File: src/rtl/exp7_detector_jogada_pkg.sv
// Shared definitions for the play-button input stage: state codes and default timing.
package exp7_detector_jogada_pkg;

  localparam int unsigned N_BOTOES_DEF   = 4;
  localparam int unsigned DEB_CICLOS_DEF = 50000;  // 1 ms at 50 MHz
  localparam int unsigned DEB_CICLOS_SIM = 4;      // short debounce for simulation builds
  localparam int unsigned CNT_W_DEF      = 16;
  localparam int unsigned ESTADO_W       = 3;

  typedef enum logic [ESTADO_W-1:0] {
    OCIOSO = 3'd0,
    FILTRA = 3'd1,
    EMITE  = 3'd2,
    SOLTA  = 3'd3
  } estado_t;

endpackage

File: src/rtl/exp7_sincronizador.sv
// Parametric-width two-flop synchroniser for asynchronous button inputs.
module exp7_sincronizador #(
  parameter int unsigned W = 1
) (
  input  logic         clock,
  input  logic         reset,
  input  logic [W-1:0] d_i,
  output logic [W-1:0] q_o
);

  logic [W-1:0] meta_q;
  logic [W-1:0] sync_q;

  // Two-stage capture; reset clears both stages.
  always_ff @(posedge clock or posedge reset) begin
    if (reset) begin
      meta_q <= '0;
      sync_q <= '0;
    end else begin
      meta_q <= d_i;
      sync_q <= meta_q;
    end
  end

  assign q_o = sync_q;

endmodule

File: src/rtl/exp7_detector_jogada.sv
// Play detector: synchronises and debounces the buttons, accepts one-hot presses
// as a single-cycle jogada_feita pulse and holds the accepted code in jogada.
// Optional pause button support is enabled by defining PAUSA_BOTAO_EN.
module exp7_detector_jogada
  import exp7_detector_jogada_pkg::*;
#(
  parameter int unsigned N_BOTOES   = N_BOTOES_DEF,
  parameter int unsigned DEB_CICLOS = DEB_CICLOS_DEF,
  parameter int unsigned CNT_W      = CNT_W_DEF
) (
  input  logic                clock,
  input  logic                reset,
  input  logic [N_BOTOES-1:0] botoes,
  input  logic                habilita,
  input  logic                pausa_botao,
  output logic                jogada_feita,
  output logic [N_BOTOES-1:0] jogada,
  output logic                pausa_jogo,
  output logic [ESTADO_W-1:0] db_estado
);

  localparam logic [CNT_W-1:0] CNT_FIM = CNT_W'(DEB_CICLOS - 1);

  logic [N_BOTOES-1:0] bsync;
  logic [N_BOTOES-1:0] amostra_q, amostra_d;
  logic [N_BOTOES-1:0] amostra_menos1;
  logic                amostra_onehot;
  logic [N_BOTOES-1:0] jogada_q, jogada_d;
  logic                jogada_feita_q, jogada_feita_d;
  logic [CNT_W-1:0]    cnt_q, cnt_d;
  logic                pausa_ativa;
  estado_t             estado_q, estado_d;

  exp7_sincronizador #(.W(N_BOTOES)) u_sinc_botoes (
    .clock (clock),
    .reset (reset),
    .d_i   (botoes),
    .q_o   (bsync)
  );

  // One-hot test: non-zero with a single bit set.
  assign amostra_menos1 = amostra_q - N_BOTOES'(1);
  assign amostra_onehot = (amostra_q != '0) && ((amostra_q & amostra_menos1) == '0);

  // State, counter, sample and output registers.
  always_ff @(posedge clock or posedge reset) begin
    if (reset) begin
      estado_q       <= OCIOSO;
      cnt_q          <= '0;
      amostra_q      <= '0;
      jogada_q       <= '0;
      jogada_feita_q <= 1'b0;
    end else begin
      estado_q       <= estado_d;
      cnt_q          <= cnt_d;
      amostra_q      <= amostra_d;
      jogada_q       <= jogada_d;
      jogada_feita_q <= jogada_feita_d;
    end
  end

  // Next-state: debounce the press, accept it once, then wait for a stable release.
  always_comb begin
    estado_d       = estado_q;
    cnt_d          = cnt_q;
    amostra_d      = amostra_q;
    jogada_d       = jogada_q;
    jogada_feita_d = 1'b0;
    case (estado_q)
      OCIOSO: begin
        if (bsync != '0) begin
          estado_d  = FILTRA;
          amostra_d = bsync;
          cnt_d     = '0;
        end
      end
      FILTRA: begin
        if (bsync == '0) begin
          estado_d = OCIOSO;
        end else if (bsync != amostra_q) begin
          amostra_d = bsync;
          cnt_d     = '0;
        end else if (cnt_q == CNT_FIM) begin
          estado_d = EMITE;
          // habilita and pause are sampled only here; chords are consumed silently
          if (amostra_onehot && habilita && !pausa_ativa) begin
            jogada_d       = amostra_q;
            jogada_feita_d = 1'b1;
          end
        end else begin
          cnt_d = cnt_q + CNT_W'(1);
        end
      end
      EMITE: begin
        estado_d = SOLTA;
        cnt_d    = '0;
      end
      SOLTA: begin
        if (bsync != '0) begin
          cnt_d = '0;
        end else if (cnt_q == CNT_FIM) begin
          estado_d = OCIOSO;
        end else begin
          cnt_d = cnt_q + CNT_W'(1);
        end
      end
      default: begin
        estado_d = OCIOSO;
        cnt_d    = '0;
      end
    endcase
  end

`ifdef PAUSA_BOTAO_EN
  logic             psync;
  logic             pnivel_q, pnivel_d;
  logic [CNT_W-1:0] pcnt_q, pcnt_d;
  logic             pausa_q, pausa_d;

  exp7_sincronizador #(.W(1)) u_sinc_pausa (
    .clock (clock),
    .reset (reset),
    .d_i   (pausa_botao),
    .q_o   (psync)
  );

  // Pause button debounce level and toggle register.
  always_ff @(posedge clock or posedge reset) begin
    if (reset) begin
      pnivel_q <= 1'b0;
      pcnt_q   <= '0;
      pausa_q  <= 1'b0;
    end else begin
      pnivel_q <= pnivel_d;
      pcnt_q   <= pcnt_d;
      pausa_q  <= pausa_d;
    end
  end

  // Level follows psync after DEB_CICLOS differing cycles; each rising level toggles pause.
  always_comb begin
    pnivel_d = pnivel_q;
    pcnt_d   = pcnt_q;
    pausa_d  = pausa_q;
    if (psync == pnivel_q) begin
      pcnt_d = '0;
    end else if (pcnt_q == CNT_FIM) begin
      pnivel_d = psync;
      pcnt_d   = '0;
      if (psync) begin
        pausa_d = ~pausa_q;
      end
    end else begin
      pcnt_d = pcnt_q + CNT_W'(1);
    end
  end

  assign pausa_ativa = pausa_q;
`else
  logic unused_pausa_botao;
  assign unused_pausa_botao = pausa_botao;
  assign pausa_ativa        = 1'b0;
`endif

  assign jogada_feita = jogada_feita_q;
  assign jogada       = jogada_q;
  assign pausa_jogo   = pausa_ativa;
  assign db_estado    = estado_q;

endmodule

File: config.mk
export PLATFORM = ihp-sg13g2
export DESIGN_NAME = exp7_detector_jogada
export DESIGN_NICKNAME = d
export VERILOG_FILES = /design/src/rtl/exp7_detector_jogada_pkg.sv /design/src/rtl/exp7_sincronizador.sv /design/src/rtl/exp7_detector_jogada.sv
export SDC_FILE = /design/constraint.sdc
export NUM_CORES = 1
export LEC_CHECK = 0
export BUFFER_PORTS_ARGS = -buffer_cell sg13g2_buf_4
export CORE_MARGIN = 20
export CORE_UTILIZATION = 57
export CTS_CLUSTER_SIZE = 4
export DETAILED_ROUTE_END_ITERATION = 10
export PLACE_DENSITY = 0.8
export SYNTH_ARGS = -nofsm -noshare
export SYNTH_HDL_FRONTEND = slang
export SYNTH_HIERARCHICAL = 1
export SYNTH_SLANG_ARGS = --single-unit
File: constraint.sdc
create_clock -name clock -period 1.9 [get_ports clock]
set_clock_uncertainty 0.05 [all_clocks]
set_input_delay 0.285 -clock clock [delete_from_list [all_inputs] [get_ports clock]]
set_output_delay 0.285 -clock clock [all_outputs]
set_load 0.01 [all_outputs]
==> flow_metrics.py, run 1 <==
metrics = {
    "floorplan": {
        "dieArea_mm2": 0.0127,
        "core_area_mm2": 0.00493,
        "die_h_um": 113,
        "placementRows": 18,
        "tapCellCount": 0,
        "die_width_um": 113,
        "io_pins": 17,
        "start_util": 0.611,
    },
    "setup_path": {
        "cp_max_fo": 6,
        "required_ps": 1950,
        "critPathKind": "register to register",
        "setup.worst_path.start_class": "register",
        "cp_data_arrival_time_ps": 1640,
        "crit_path_end_kind": "register",
    },
    "sta": {
        "rsz0062_at_grt": "no",
        "drv_fanout": 0,
        "setup_violations": 0,
        "fin_setup_tns_ps": 0,
        "fin_crit_sh": 0.836,
        "layout_min_cycle_time_ps": 1590,
        "fmax_mhz": 630,
        "relSlewSlack": 0.842,
        "worst_slew_pin_slew_ps": 397,
        "drv_slew": 0,
        "hold_viol": 0,
        "layout_setup_ws_ps": 311,
    },
    "synthesis": {
        "synth_cells": 159,
        "yosysWarningCount": 4,
        "ys_seq_elements": 35,
        "yosysSeqAreaShare": 0.569,
        "synth.cell_area_mm2": 0.00301,
        "syn_area_per_cell_um2": 19.0,
        "synth_cell_type_count": 26,
        "ys.flop_type": "dfrbpq_1",
    },
    "drt": {
        "antenna_left": 0,
        "drt_iter0_markers": 71,
        "wl_metal2_mm": 2.31,
        "wl_metal4_um": 52,
        "metal3_length_mm": 1.93,
        "vias_per_cell": 6.21,
        "drc": 0,
        "vias": 1179,
        "dr.pass1.iters": 4,
        "routed_wl_mm": 4.30,
        "wire_per_inst_um": 22.6,
    },
    "run_status": {
        "run_status": "finished clean",
    },
    "global_route": {
        "track_usage": 0.0526,
        "antenna_found_initial": 0,
        "grt_pass1_vias": 1255,
        "grt_first_pass_wirelength_mm": 7.33,
        "grt-ovfl-total": 0,
        "grt_max_degree": 9,
    },
    "power": {
        "power_frac_seq": 0.719,
        "power_leakage_nw": 116,
        "p_sw_uw": 202,
        "combPwrFrac": 0.036,
        "power.internal_mw": 1.20,
        "pwr-share-clk": 0.246,
        "swShare": 0.144,
        "powerDensity_mw_per_mm2": 415,
        "peakVddDrop_uv": 4370,
    },
    "clock_tree": {
        "clk_pin_slew_ps": 40,
        "clk_latency_ps": 210,
        "cts-root-buf": "buf_4",
        "cts.sinks": 35,
        "cts_setup_buffers": 0,
        "cts_tree": "built",
        "cts_max_path_buffers": 2,
        "ctsResizeCount": 0,
        "htree_levels": 3,
        "cts_hold_buf": 0,
        "cts-buffers-inserted": 9,
    },
    "final_layout": {
        "final_area_mm2": 0.00339,
        "area_growth_pct": 12.5,
        "nNetsFinal": 195,
        "stdcell_count": 190,
        "drive_above_1_share": 0.137,
        "antenna-diode-count": 0,
    },
    "placement": {
        "io_buffers": 13,
        "placed_area_mm2": 0.00323,
        "place_hpwl_mm": 3.31,
        "dpl_worst_slack_ps": 351,
        "dp_cells": 176,
        "gp_congestion": 0.502,
    },
    "run": {
        "drv_cap": 0,
    },
    "min_path": {
        "hold_class": "primary input to register",
    },
}
final cells by class:
type | count | area, um^2
Sequential cell | 35 | 1710
Fill cell | 225 | 1540
Multi-Input combinational cell | 109 | 1200
Timing Repair Buffer | 21 | 247
Clock buffer | 9 | 131
Inverter | 9 | 50.8
Clock inverter | 5 | 27.2
Tie cell | 2 | 14.5
routing by layer:
layer / track usage / part of all wire
Metal4: 0 / 0.012
Metal2: 0.138 / 0.54
Metal3: 0.0802 / 0.45
Metal5: 0 / 0
logic make-up (layout without fill, tap and decap cells):
| logic type | after synthesis | count (layout) | synth area share |
|---|---|---|---|
| other | 1 | 2 | 0.00241 |
| xor gates and xnor gates | 15 | 15 | 0.0722 |
| AOI/OAI and AO/OA | 16 | 16 | 0.0518 |
| muxes | 11 | 11 | 0.0662 |
| DFF | 35 | 35 | 0.569 |
| buffers and inverters | 14 | 44 | 0.0289 |
| and+or+nand+nor | 67 | 67 | 0.210 |
registers in the layout, summed over array words and instances, names as in the netlist:
signal                flops
jogada                    4
amostra_q                 4
cnt_q                    16
u_sinc_botoes/q_o         4
u_sinc_botoes/meta_q      4
db_estado                 2
jogada_feita              1
cell usage after synthesis, types with 3 or more instances:
| cell type | n | share of area |
|---|---|---|
| nor2_1 | 20 | 0.048 |
| nor3_1 | 9 | 0.027 |
| buf_1 | 5 | 0.012 |
| a21oi_1 | 7 | 0.021 |
| inv_1 | 8 | 0.014 |
| xnor2_1 | 11 | 0.053 |
| mux2_1 | 11 | 0.066 |
| dfrbpq_1 | 35 | 0.57 |
| o21ai_1 | 5 | 0.015 |
| xor2_1 | 4 | 0.019 |
| nand3_1 | 3 | 0.0090 |
| nor2b_1 | 4 | 0.012 |
| nand4_1 | 7 | 0.025 |
| nand2_1 | 9 | 0.022 |
| or4_1 | 3 | 0.014 |
| nor4_1 | 4 | 0.014 |
worst max-delay path, stage by stage (launching register included):
cell      delay (ps)
dfrbpq_1         270
xnor2_1          130
nand4_1          280
nor2_1           210
nand4_1          330
mux2_1           210
power by group through the flow:
stage	Clock (mW)	Sequential, mW	Combinational (mW)
floorplan	0	1.02	0.0342
global placement	0	1.02	0.0475
detailed placement	0	1.02	0.0498
CTS	0.355	1.01	0.0501
global route	0.392	1.01	0.0554
finish	0.345	1.01	0.0504
path summary, 6_finish.rpt:
path,startpoint,end,slack (ps),cells after the start
min reg2reg,u_sinc_botoes/meta_q[1]$_DFF_PP0_,u_sinc_botoes/q_o[1]$_DFF_PP0_,150,0
max,amostra_q[0]$_DFFE_PP0P_,jogada[2]$_DFFE_PP0P_,310,5
min in group asynchronous,reset,u_sinc_botoes/meta_q[3]$_DFF_PP0_,300,2
max reg2reg,amostra_q[0]$_DFFE_PP0P_,jogada[2]$_DFFE_PP0P_,310,5
min,botoes[3],u_sinc_botoes/meta_q[3]$_DFF_PP0_,110,1
max in group asynchronous,reset,cnt_q[5]$_DFFE_PP0P_,1030,4
per-stage QoR:
step | utilization | hold slack, ps | power, mW
2_1_floorplan | - | 134 | 1.05
3_3_place_gp | 0.655 | 134 | 1.07
3_5_place_dp | 0.655 | 136 | 1.07
4_1_cts | 0.687 | 99.2 | 1.42
5_1_grt | 0.687 | 84.2 | 1.46
6_report | 0.687 | 105 | 1.41
cell usage in the layout (no fill, tap or decap), types with 2 or more instances in the layout:
cell type  count
nand3_1        3
dfrbpq_1      35
a22oi_1        2
a21oi_1        7
xor2_1         4
o21ai_1        5
nor4_1         4
mux2_1        11
nor4_2         2
nor2b_1        4
tielo          2
nand4_1        7
nor2_1        20
nor3_1         9
inv_1         13
xnor2_1       11
buf_4         22
nand2_1        9
a21o_1         2
or3_1          2
buf_1          8
or4_1          3
Power figures use the tool's default switching activity.
==> run 2, diff against run 1 <==
Settings changed: CORE_UTILIZATION 57 to 52, PLACE_DENSITY 0.8 to 0.77.
Clock period 1.9 ns to 1.4 ns, I/O delays scaled along.
==> run 2 against run 1 <==
Sequential power increased by 36%. Clock-buffer cell count unchanged. Combinational power increased by 46%. Global-route usage decreased by 0.25 points. Power increased by 36%. Sequential cell count unchanged. Via count increased by 5.5%. Final cell count increased by 4.7%. Wire length increased by 6.8%. Sequential share of layout area decreased by 0.98 points. Design area increased by 2.0%. Largest power group unchanged.
==> flow_metrics.py, run 2 (synthesis gave the netlist of run 1 again) <==
metrics = {
    "min_path": {
        "hold_class": "primary input to register",
        "min_to": "u_sinc_botoes/meta_q[1]$_DFF_PP0_",
        "min_from": "botoes[1]",
        "whs_path_depth": 1,
    },
    "run_status": {
        "run_status": "finished clean",
    },
    "clock_tree": {
        "cts_max_path_buffers": 2,
        "cts-root-buf": "buf_4",
        "ctsResizeCount": 0,
        "cts_tree": "built",
        "cts-buffers-inserted": 9,
        "clk_latency_ps": 220,
        "cts.sinks": 35,
        "clk_pin_slew_ps": 40,
        "htree_levels": 3,
        "cts_hold_buf": 0,
    },
    "drt": {
        "metal3_length_mm": 1.96,
        "wire_per_inst_um": 23.1,
        "routed_wl_mm": 4.59,
        "vias": 1244,
        "drt_iter0_markers": 69,
        "drc": 0,
        "vias_per_cell": 6.25,
        "dr.pass1.iters": 4,
        "wl_metal2_mm": 2.51,
        "wl_metal4_um": 116,
        "antenna_left": 0,
    },
    "sta": {
        "layout_setup_ws_ps": 103,
        "layout_min_cycle_time_ps": 1300,
        "drv_fanout": 0,
        "worst_slew_pin_slew_ps": 313,
        "fin_crit_sh": 0.926,
        "setup_violations": 0,
        "fmax_mhz": 771,
        "rsz0062_at_grt": "no",
        "hold_viol": 0,
        "relSlewSlack": 0.875,
        "fin_setup_tns_ps": 0,
        "drv_slew": 0,
    },
    "setup_path": {
        "reg2reg_slack_ps": 100,
        "critPathKind": "register to register",
        "worstSetupStartpoint": "amostra_q[2]$_DFFE_PP0P_",
        "required_ps": 1440,
        "worstReg2RegEnd": "cnt_q[3]$_DFFE_PP0P_",
        "r2r-start": "amostra_q[2]$_DFFE_PP0P_",
        "cp_data_arrival_time_ps": 1330,
        "cp_max_fo": 8,
        "crit_path_end_kind": "register",
        "setup.worst_path.start_class": "register",
        "crit_chain": "xnor2_1, nand4_1, o21ai_1, a21oi_1, buf_1, nor3_1",
        "cp_slowest_stage_delay_ps": 250,
        "crit_family": "simple AND/OR/NAND/NOR gates",
        "crit_path_top_delay_cell": "dfrbpq_1",
        "cp_num_buf_inv": 1,
        "rr_worst_depth": 6,
    },
    "power": {
        "combPwrFrac": 0.038,
        "power.internal_mw": 1.64,
        "p_sw_uw": 277,
        "powerDensity_mw_per_mm2": 554,
        "peakVddDrop_uv": 5700,
        "power_leakage_nw": 144,
        "power_frac_seq": 0.716,
        "swShare": 0.145,
        "pwr-share-clk": 0.245,
    },
    "final_layout": {
        "final_area_mm2": 0.00346,
        "mostFrequentLayoutCells": "dfrbpq_1 (35), buf_4 (22), nor2_1 (20)",
        "final_common_cell": "dfrbpq_1",
        "antenna-diode-count": 0,
        "drive_above_1_share": 0.136,
        "regMostFlops": "cnt_q",
        "fillers": 268,
        "nNetsFinal": 204,
        "area_growth_pct": 14.7,
        "largest_reg_flops": 16,
        "utilization": 0.635,
    },
    "global_route": {
        "grt-ovfl-total": 0,
        "grt_pass1_vias": 1222,
        "antenna_found_initial": 0,
        "grt_max_degree": 9,
        "grt_first_pass_wirelength_mm": 7.39,
        "track_usage": 0.0501,
    },
    "placement": {
        "gp_congestion": 0.510,
        "io_buffers": 13,
        "place_hpwl_mm": 3.49,
        "placed_area_mm2": 0.00330,
        "dpl_worst_slack_ps": 116,
    },
    "floorplan": {
        "dieArea_mm2": 0.0135,
        "die_h_um": 116,
        "core_area_mm2": 0.00545,
        "die_width_um": 116,
        "tapCellCount": 0,
        "start_util": 0.553,
        "placementRows": 19,
        "io_pins": 17,
    },
    "run": {
        "drv_cap": 0,
    },
}
[run 2: changes by cell type in the layout (fill, tap and decap cells not counted), sizes merged]
cell	previous run	this run
buf	30	39
[run 2: power groups by stage]
stage          Sequential (mW)  Clock (mW)  Combinational, mW
4_1_cts                   1.37       0.483             0.0733
3_3_place_gp              1.38           0             0.0701
3_5_place_dp              1.39           0             0.0727
2_1_floorplan             1.38           0             0.0465
6_report                  1.37       0.469             0.0734
5_1_grt                   1.37       0.519             0.0808
[run 2: timing repair]
| action | CTS | global route |
|---|---|---|
| setup buffers | 0 | 0 |
| endpoints found under the setup margin | 0 | 2 |
| endpoints found under the hold margin | 0 | 0 |
[run 2: area by class of cell]
type	count	area [um^2]	share of cell area
inverters	9	50.8	0.0147
tie cells	2	14.5	0.00420
repair buffers	30	314	0.0908
clock inverters	5	27.2	0.00787
clock buffers	9	131	0.0378
flip-flops and latches	35	1710	0.496
multi-input cells	109	1200	0.349
[run 2: per-layer routing]
layer	up-vias	track usage	share of wire
Metal1	653	-	-
Metal2	558	0.129	0.55
Metal3	31	0.0779	0.43
Metal4	2	0	0.025
Metal5	-	0	0
[run 2: how the worst max path moves through the flow]
stage               slack [ps]  depth (start not counted)                     to
floorplan                   20                          5  jogada[0]$_DFFE_PP0P_
global placement           150                          6   cnt_q[1]$_DFFE_PP0P_
detailed placement         120                          6   cnt_q[1]$_DFFE_PP0P_
CTS                        100                          6   cnt_q[1]$_DFFE_PP0P_
global route                 2                          6   cnt_q[3]$_DFFE_PP0P_
finish                     100                          6   cnt_q[3]$_DFFE_PP0P_
[run 2: worst register-to-register path, stage by stage (launching register included)]
cell	delay (ps)
dfrbpq_1	250
xnor2_1	130
nand4_1	210
o21ai_1	130
a21oi_1	100
buf_1	160
nor3_1	140
[run 2: per-stage QoR]
step / hold WS, ps / instances / power [mW]
6_report: 26.3 / 199 / 1.91
5_1_grt: 1.48 / 199 / 1.97
4_1_cts: 17.0 / 199 / 1.93
3_5_place_dp: 134 / 185 / 1.46
3_3_place_gp: 134 / 185 / 1.45
2_1_floorplan: 134 / 160 / 1.43
==> run 3, diff against run 2 <==
Settings changed: CORE_MARGIN 20 to not set, CORE_UTILIZATION 52 to 57, GPL_TIMING_DRIVEN set to 1, PLACE_DENSITY 0.77 to 0.8.
Clock period 1.4 ns to 1.2 ns, I/O delays scaled along.
==> run 3 against run 2 <==
The flow now finishes with violations (negative setup slack). Setup slack got worse by 150 ps. Core utilization rose by 20 points. Design area rose by 18%. Critical path depth rose by 1. Die area fell by 14%. Power rose by 20%. Final cell count rose by 20%. Sequential power rose by 17%. Sequential cell count did not move. Critical endpoint is now cnt_q[0]$_DFFE_PP0P_.
==> flow_metrics.py, run 3 (synthesis gave the netlist of run 1 again) <==
metrics = {
    "run_status": {
        "run_status": "complete, but fails checks",
        "violations": "negative setup slack",
    },
    "min_path": {
        "min_to": "u_sinc_botoes/q_o[3]$_DFF_PP0_",
        "min_from": "u_sinc_botoes/meta_q[3]$_DFF_PP0_",
        "hold_class": "register to register",
        "whs_path_depth": 0,
    },
    "clock_tree": {
        "cts.sinks": 35,
        "cts-buffers-inserted": 9,
        "cts_tree": "built",
        "clk_latency_ps": 220,
        "cts_max_path_buffers": 2,
        "clk_pin_slew_ps": 40,
        "cts-root-buf": "buf_4",
        "htree_levels": 3,
    },
    "global_route": {
        "antenna_found_initial": 0,
        "grt_pass1_vias": 1371,
        "grt_first_pass_wirelength_mm": 8.37,
        "grt-ovfl-total": 0,
        "grt_max_degree": 9,
        "track_usage": 0.0673,
    },
    "final_layout": {
        "regMostFlops": "cnt_q",
        "final_common_cell": "buf_1",
        "stdcell_count": 238,
        "largest_reg_flops": 16,
        "nNetsFinal": 243,
        "final_area_mm2": 0.00406,
        "antenna-diode-count": 0,
        "mostFrequentLayoutCells": "buf_1 (38), dfrbpq_1 (27), buf_4 (25)",
        "drive_above_1_share": 0.328,
        "area_growth_pct": 34.9,
    },
    "sta": {
        "setup_violations": 6,
        "hold_viol": 0,
        "layout_min_cycle_time_ps": 1250,
        "relSlewSlack": 0.903,
        "drv_slew": 0,
        "fmax_mhz": 800,
        "rsz0062_at_grt": "yes",
        "fin_crit_sh": 1.04,
        "worst_slew_pin_slew_ps": 242,
        "layout_setup_ws_ps": -50.3,
        "drv_fanout": 0,
    },
    "drt": {
        "antenna_left": 0,
        "dr.pass1.iters": 4,
        "vias_per_cell": 6.07,
        "drc": 0,
        "drt_iter0_markers": 132,
        "wire_per_inst_um": 24.3,
        "routed_wl_mm": 5.79,
        "vias": 1444,
    },
    "setup_path": {
        "required_ps": 1230,
        "reg2reg_slack_ps": -50,
        "critPathKind": "register to register",
        "worstReg2RegEnd": "cnt_q[0]$_DFFE_PP0P_",
        "rr_worst_depth": 7,
        "cp_data_arrival_time_ps": 1280,
        "setup.worst_path.start_class": "register",
        "cp_max_fo": 8,
        "r2r-start": "cnt_q[14]$_DFFE_PP0P_",
        "crit_path_end_kind": "register",
    },
    "placement": {
        "dp_cells": 203,
        "placed_area_mm2": 0.00345,
        "io_buffers": 13,
        "place_hpwl_mm": 3.58,
        "gp_congestion": 0.490,
    },
    "power": {
        "peakVddDrop_uv": 5790,
        "power_leakage_nw": 88.0,
        "powerDensity_mw_per_mm2": 566,
    },
    "floorplan": {
        "dieArea_mm2": 0.0116,
        "placementRows": 18,
        "io_pins": 17,
        "start_util": 0.615,
        "die_width_um": 108,
        "die_h_um": 108,
        "core_area_mm2": 0.00490,
        "tapCellCount": 0,
    },
    "run": {
        "drv_cap": 0,
    },
}
-- run 3: how the worst max path moves through the flow --
stage | from | to | slack [ps] | cells after the start
floorplan | cnt_q[6]$_DFFE_PP0P_ | jogada[0]$_DFFE_PP0P_ | -180 | 5
global placement | cnt_q[15]$_DFFE_PP0P_ | jogada[0]$_DFFE_PP0P_ | 3 | 6
detailed placement | cnt_q[15]$_DFFE_PP0P_ | cnt_q[0]$_DFFE_PP0P_ | -60 | 7
CTS | cnt_q[14]$_DFFE_PP0P_ | jogada[2]$_DFFE_PP0P_ | -50 | 6
global route | cnt_q[2]$_DFFE_PP0P_ | cnt_q[0]$_DFFE_PP0P_ | -180 | 7
finish | cnt_q[14]$_DFFE_PP0P_ | cnt_q[0]$_DFFE_PP0P_ | -50 | 7
-- run 3: per-stage QoR --
| step | utilization | hold WS [ps] | total power [mW] | setup slack, ps | setup TNS, ps |
|---|---|---|---|---|---|
| 3_5_place_dp | 0.704 | 136 | 1.71 | -62.7 | -523 |
| 3_3_place_gp | 0.704 | 134 | 1.70 | 3.32 | 0 |
| 4_1_cts | 0.766 | 142 | 2.27 | -50.2 | -317 |
| 5_1_grt | 0.830 | 145 | 2.37 | -182 | -2120 |
| 6_report | 0.830 | 140 | 2.30 | -50.3 | -104 |
| 2_1_floorplan | - | 134 | 1.67 | -178 | -713 |
-- run 3: where the power goes --
| part | switching, mW | total (mW) | internal, mW |
|---|---|---|---|
| clock network | 0.278 | 0.565 | 0.287 |
| logic | 0.0670 | 0.135 | 0.0682 |
| registers | 0.0116 | 1.60 | 1.59 |
| total | 0.357 | 2.30 | 1.94 |
-- run 3: area by class of cell --
class,instances,area (um^2)
multi-input combinational,109,1370
clock buffer,9,131
inverter,9,50.8
tie,2,14.5
timing repair buffer,69,746
fill,154,835
sequential,35,1730
clock inverter,5,27.2
-- run 3: layer usage --
metal   GRT usage  wire [um]  vias up
Metal1          -          -      738
Metal2      0.189       3180      659
Metal3     0.0924       2300       45
Metal4          0        293        2
Metal5          0         14        -
-- run 3: critical path, stage by stage, from the launching register on --
cell and delay (ps):
dfrbpq_1 190, nor2b_2 110, nand4_1 180, nor4_2 160, buf_2 140, buf_8 90
o21ai_1 70, o21ai_1 130
-- run 3: what timing repair did --
action | CTS | global route
gates resized for setup | 11 | 39
hold buffers | 4 | 0
pin swaps | 9 | 26
endpoints found under the hold margin | 4 | 0
setup buffers | 5 | 15
setup endpoints to repair | 19 | 23
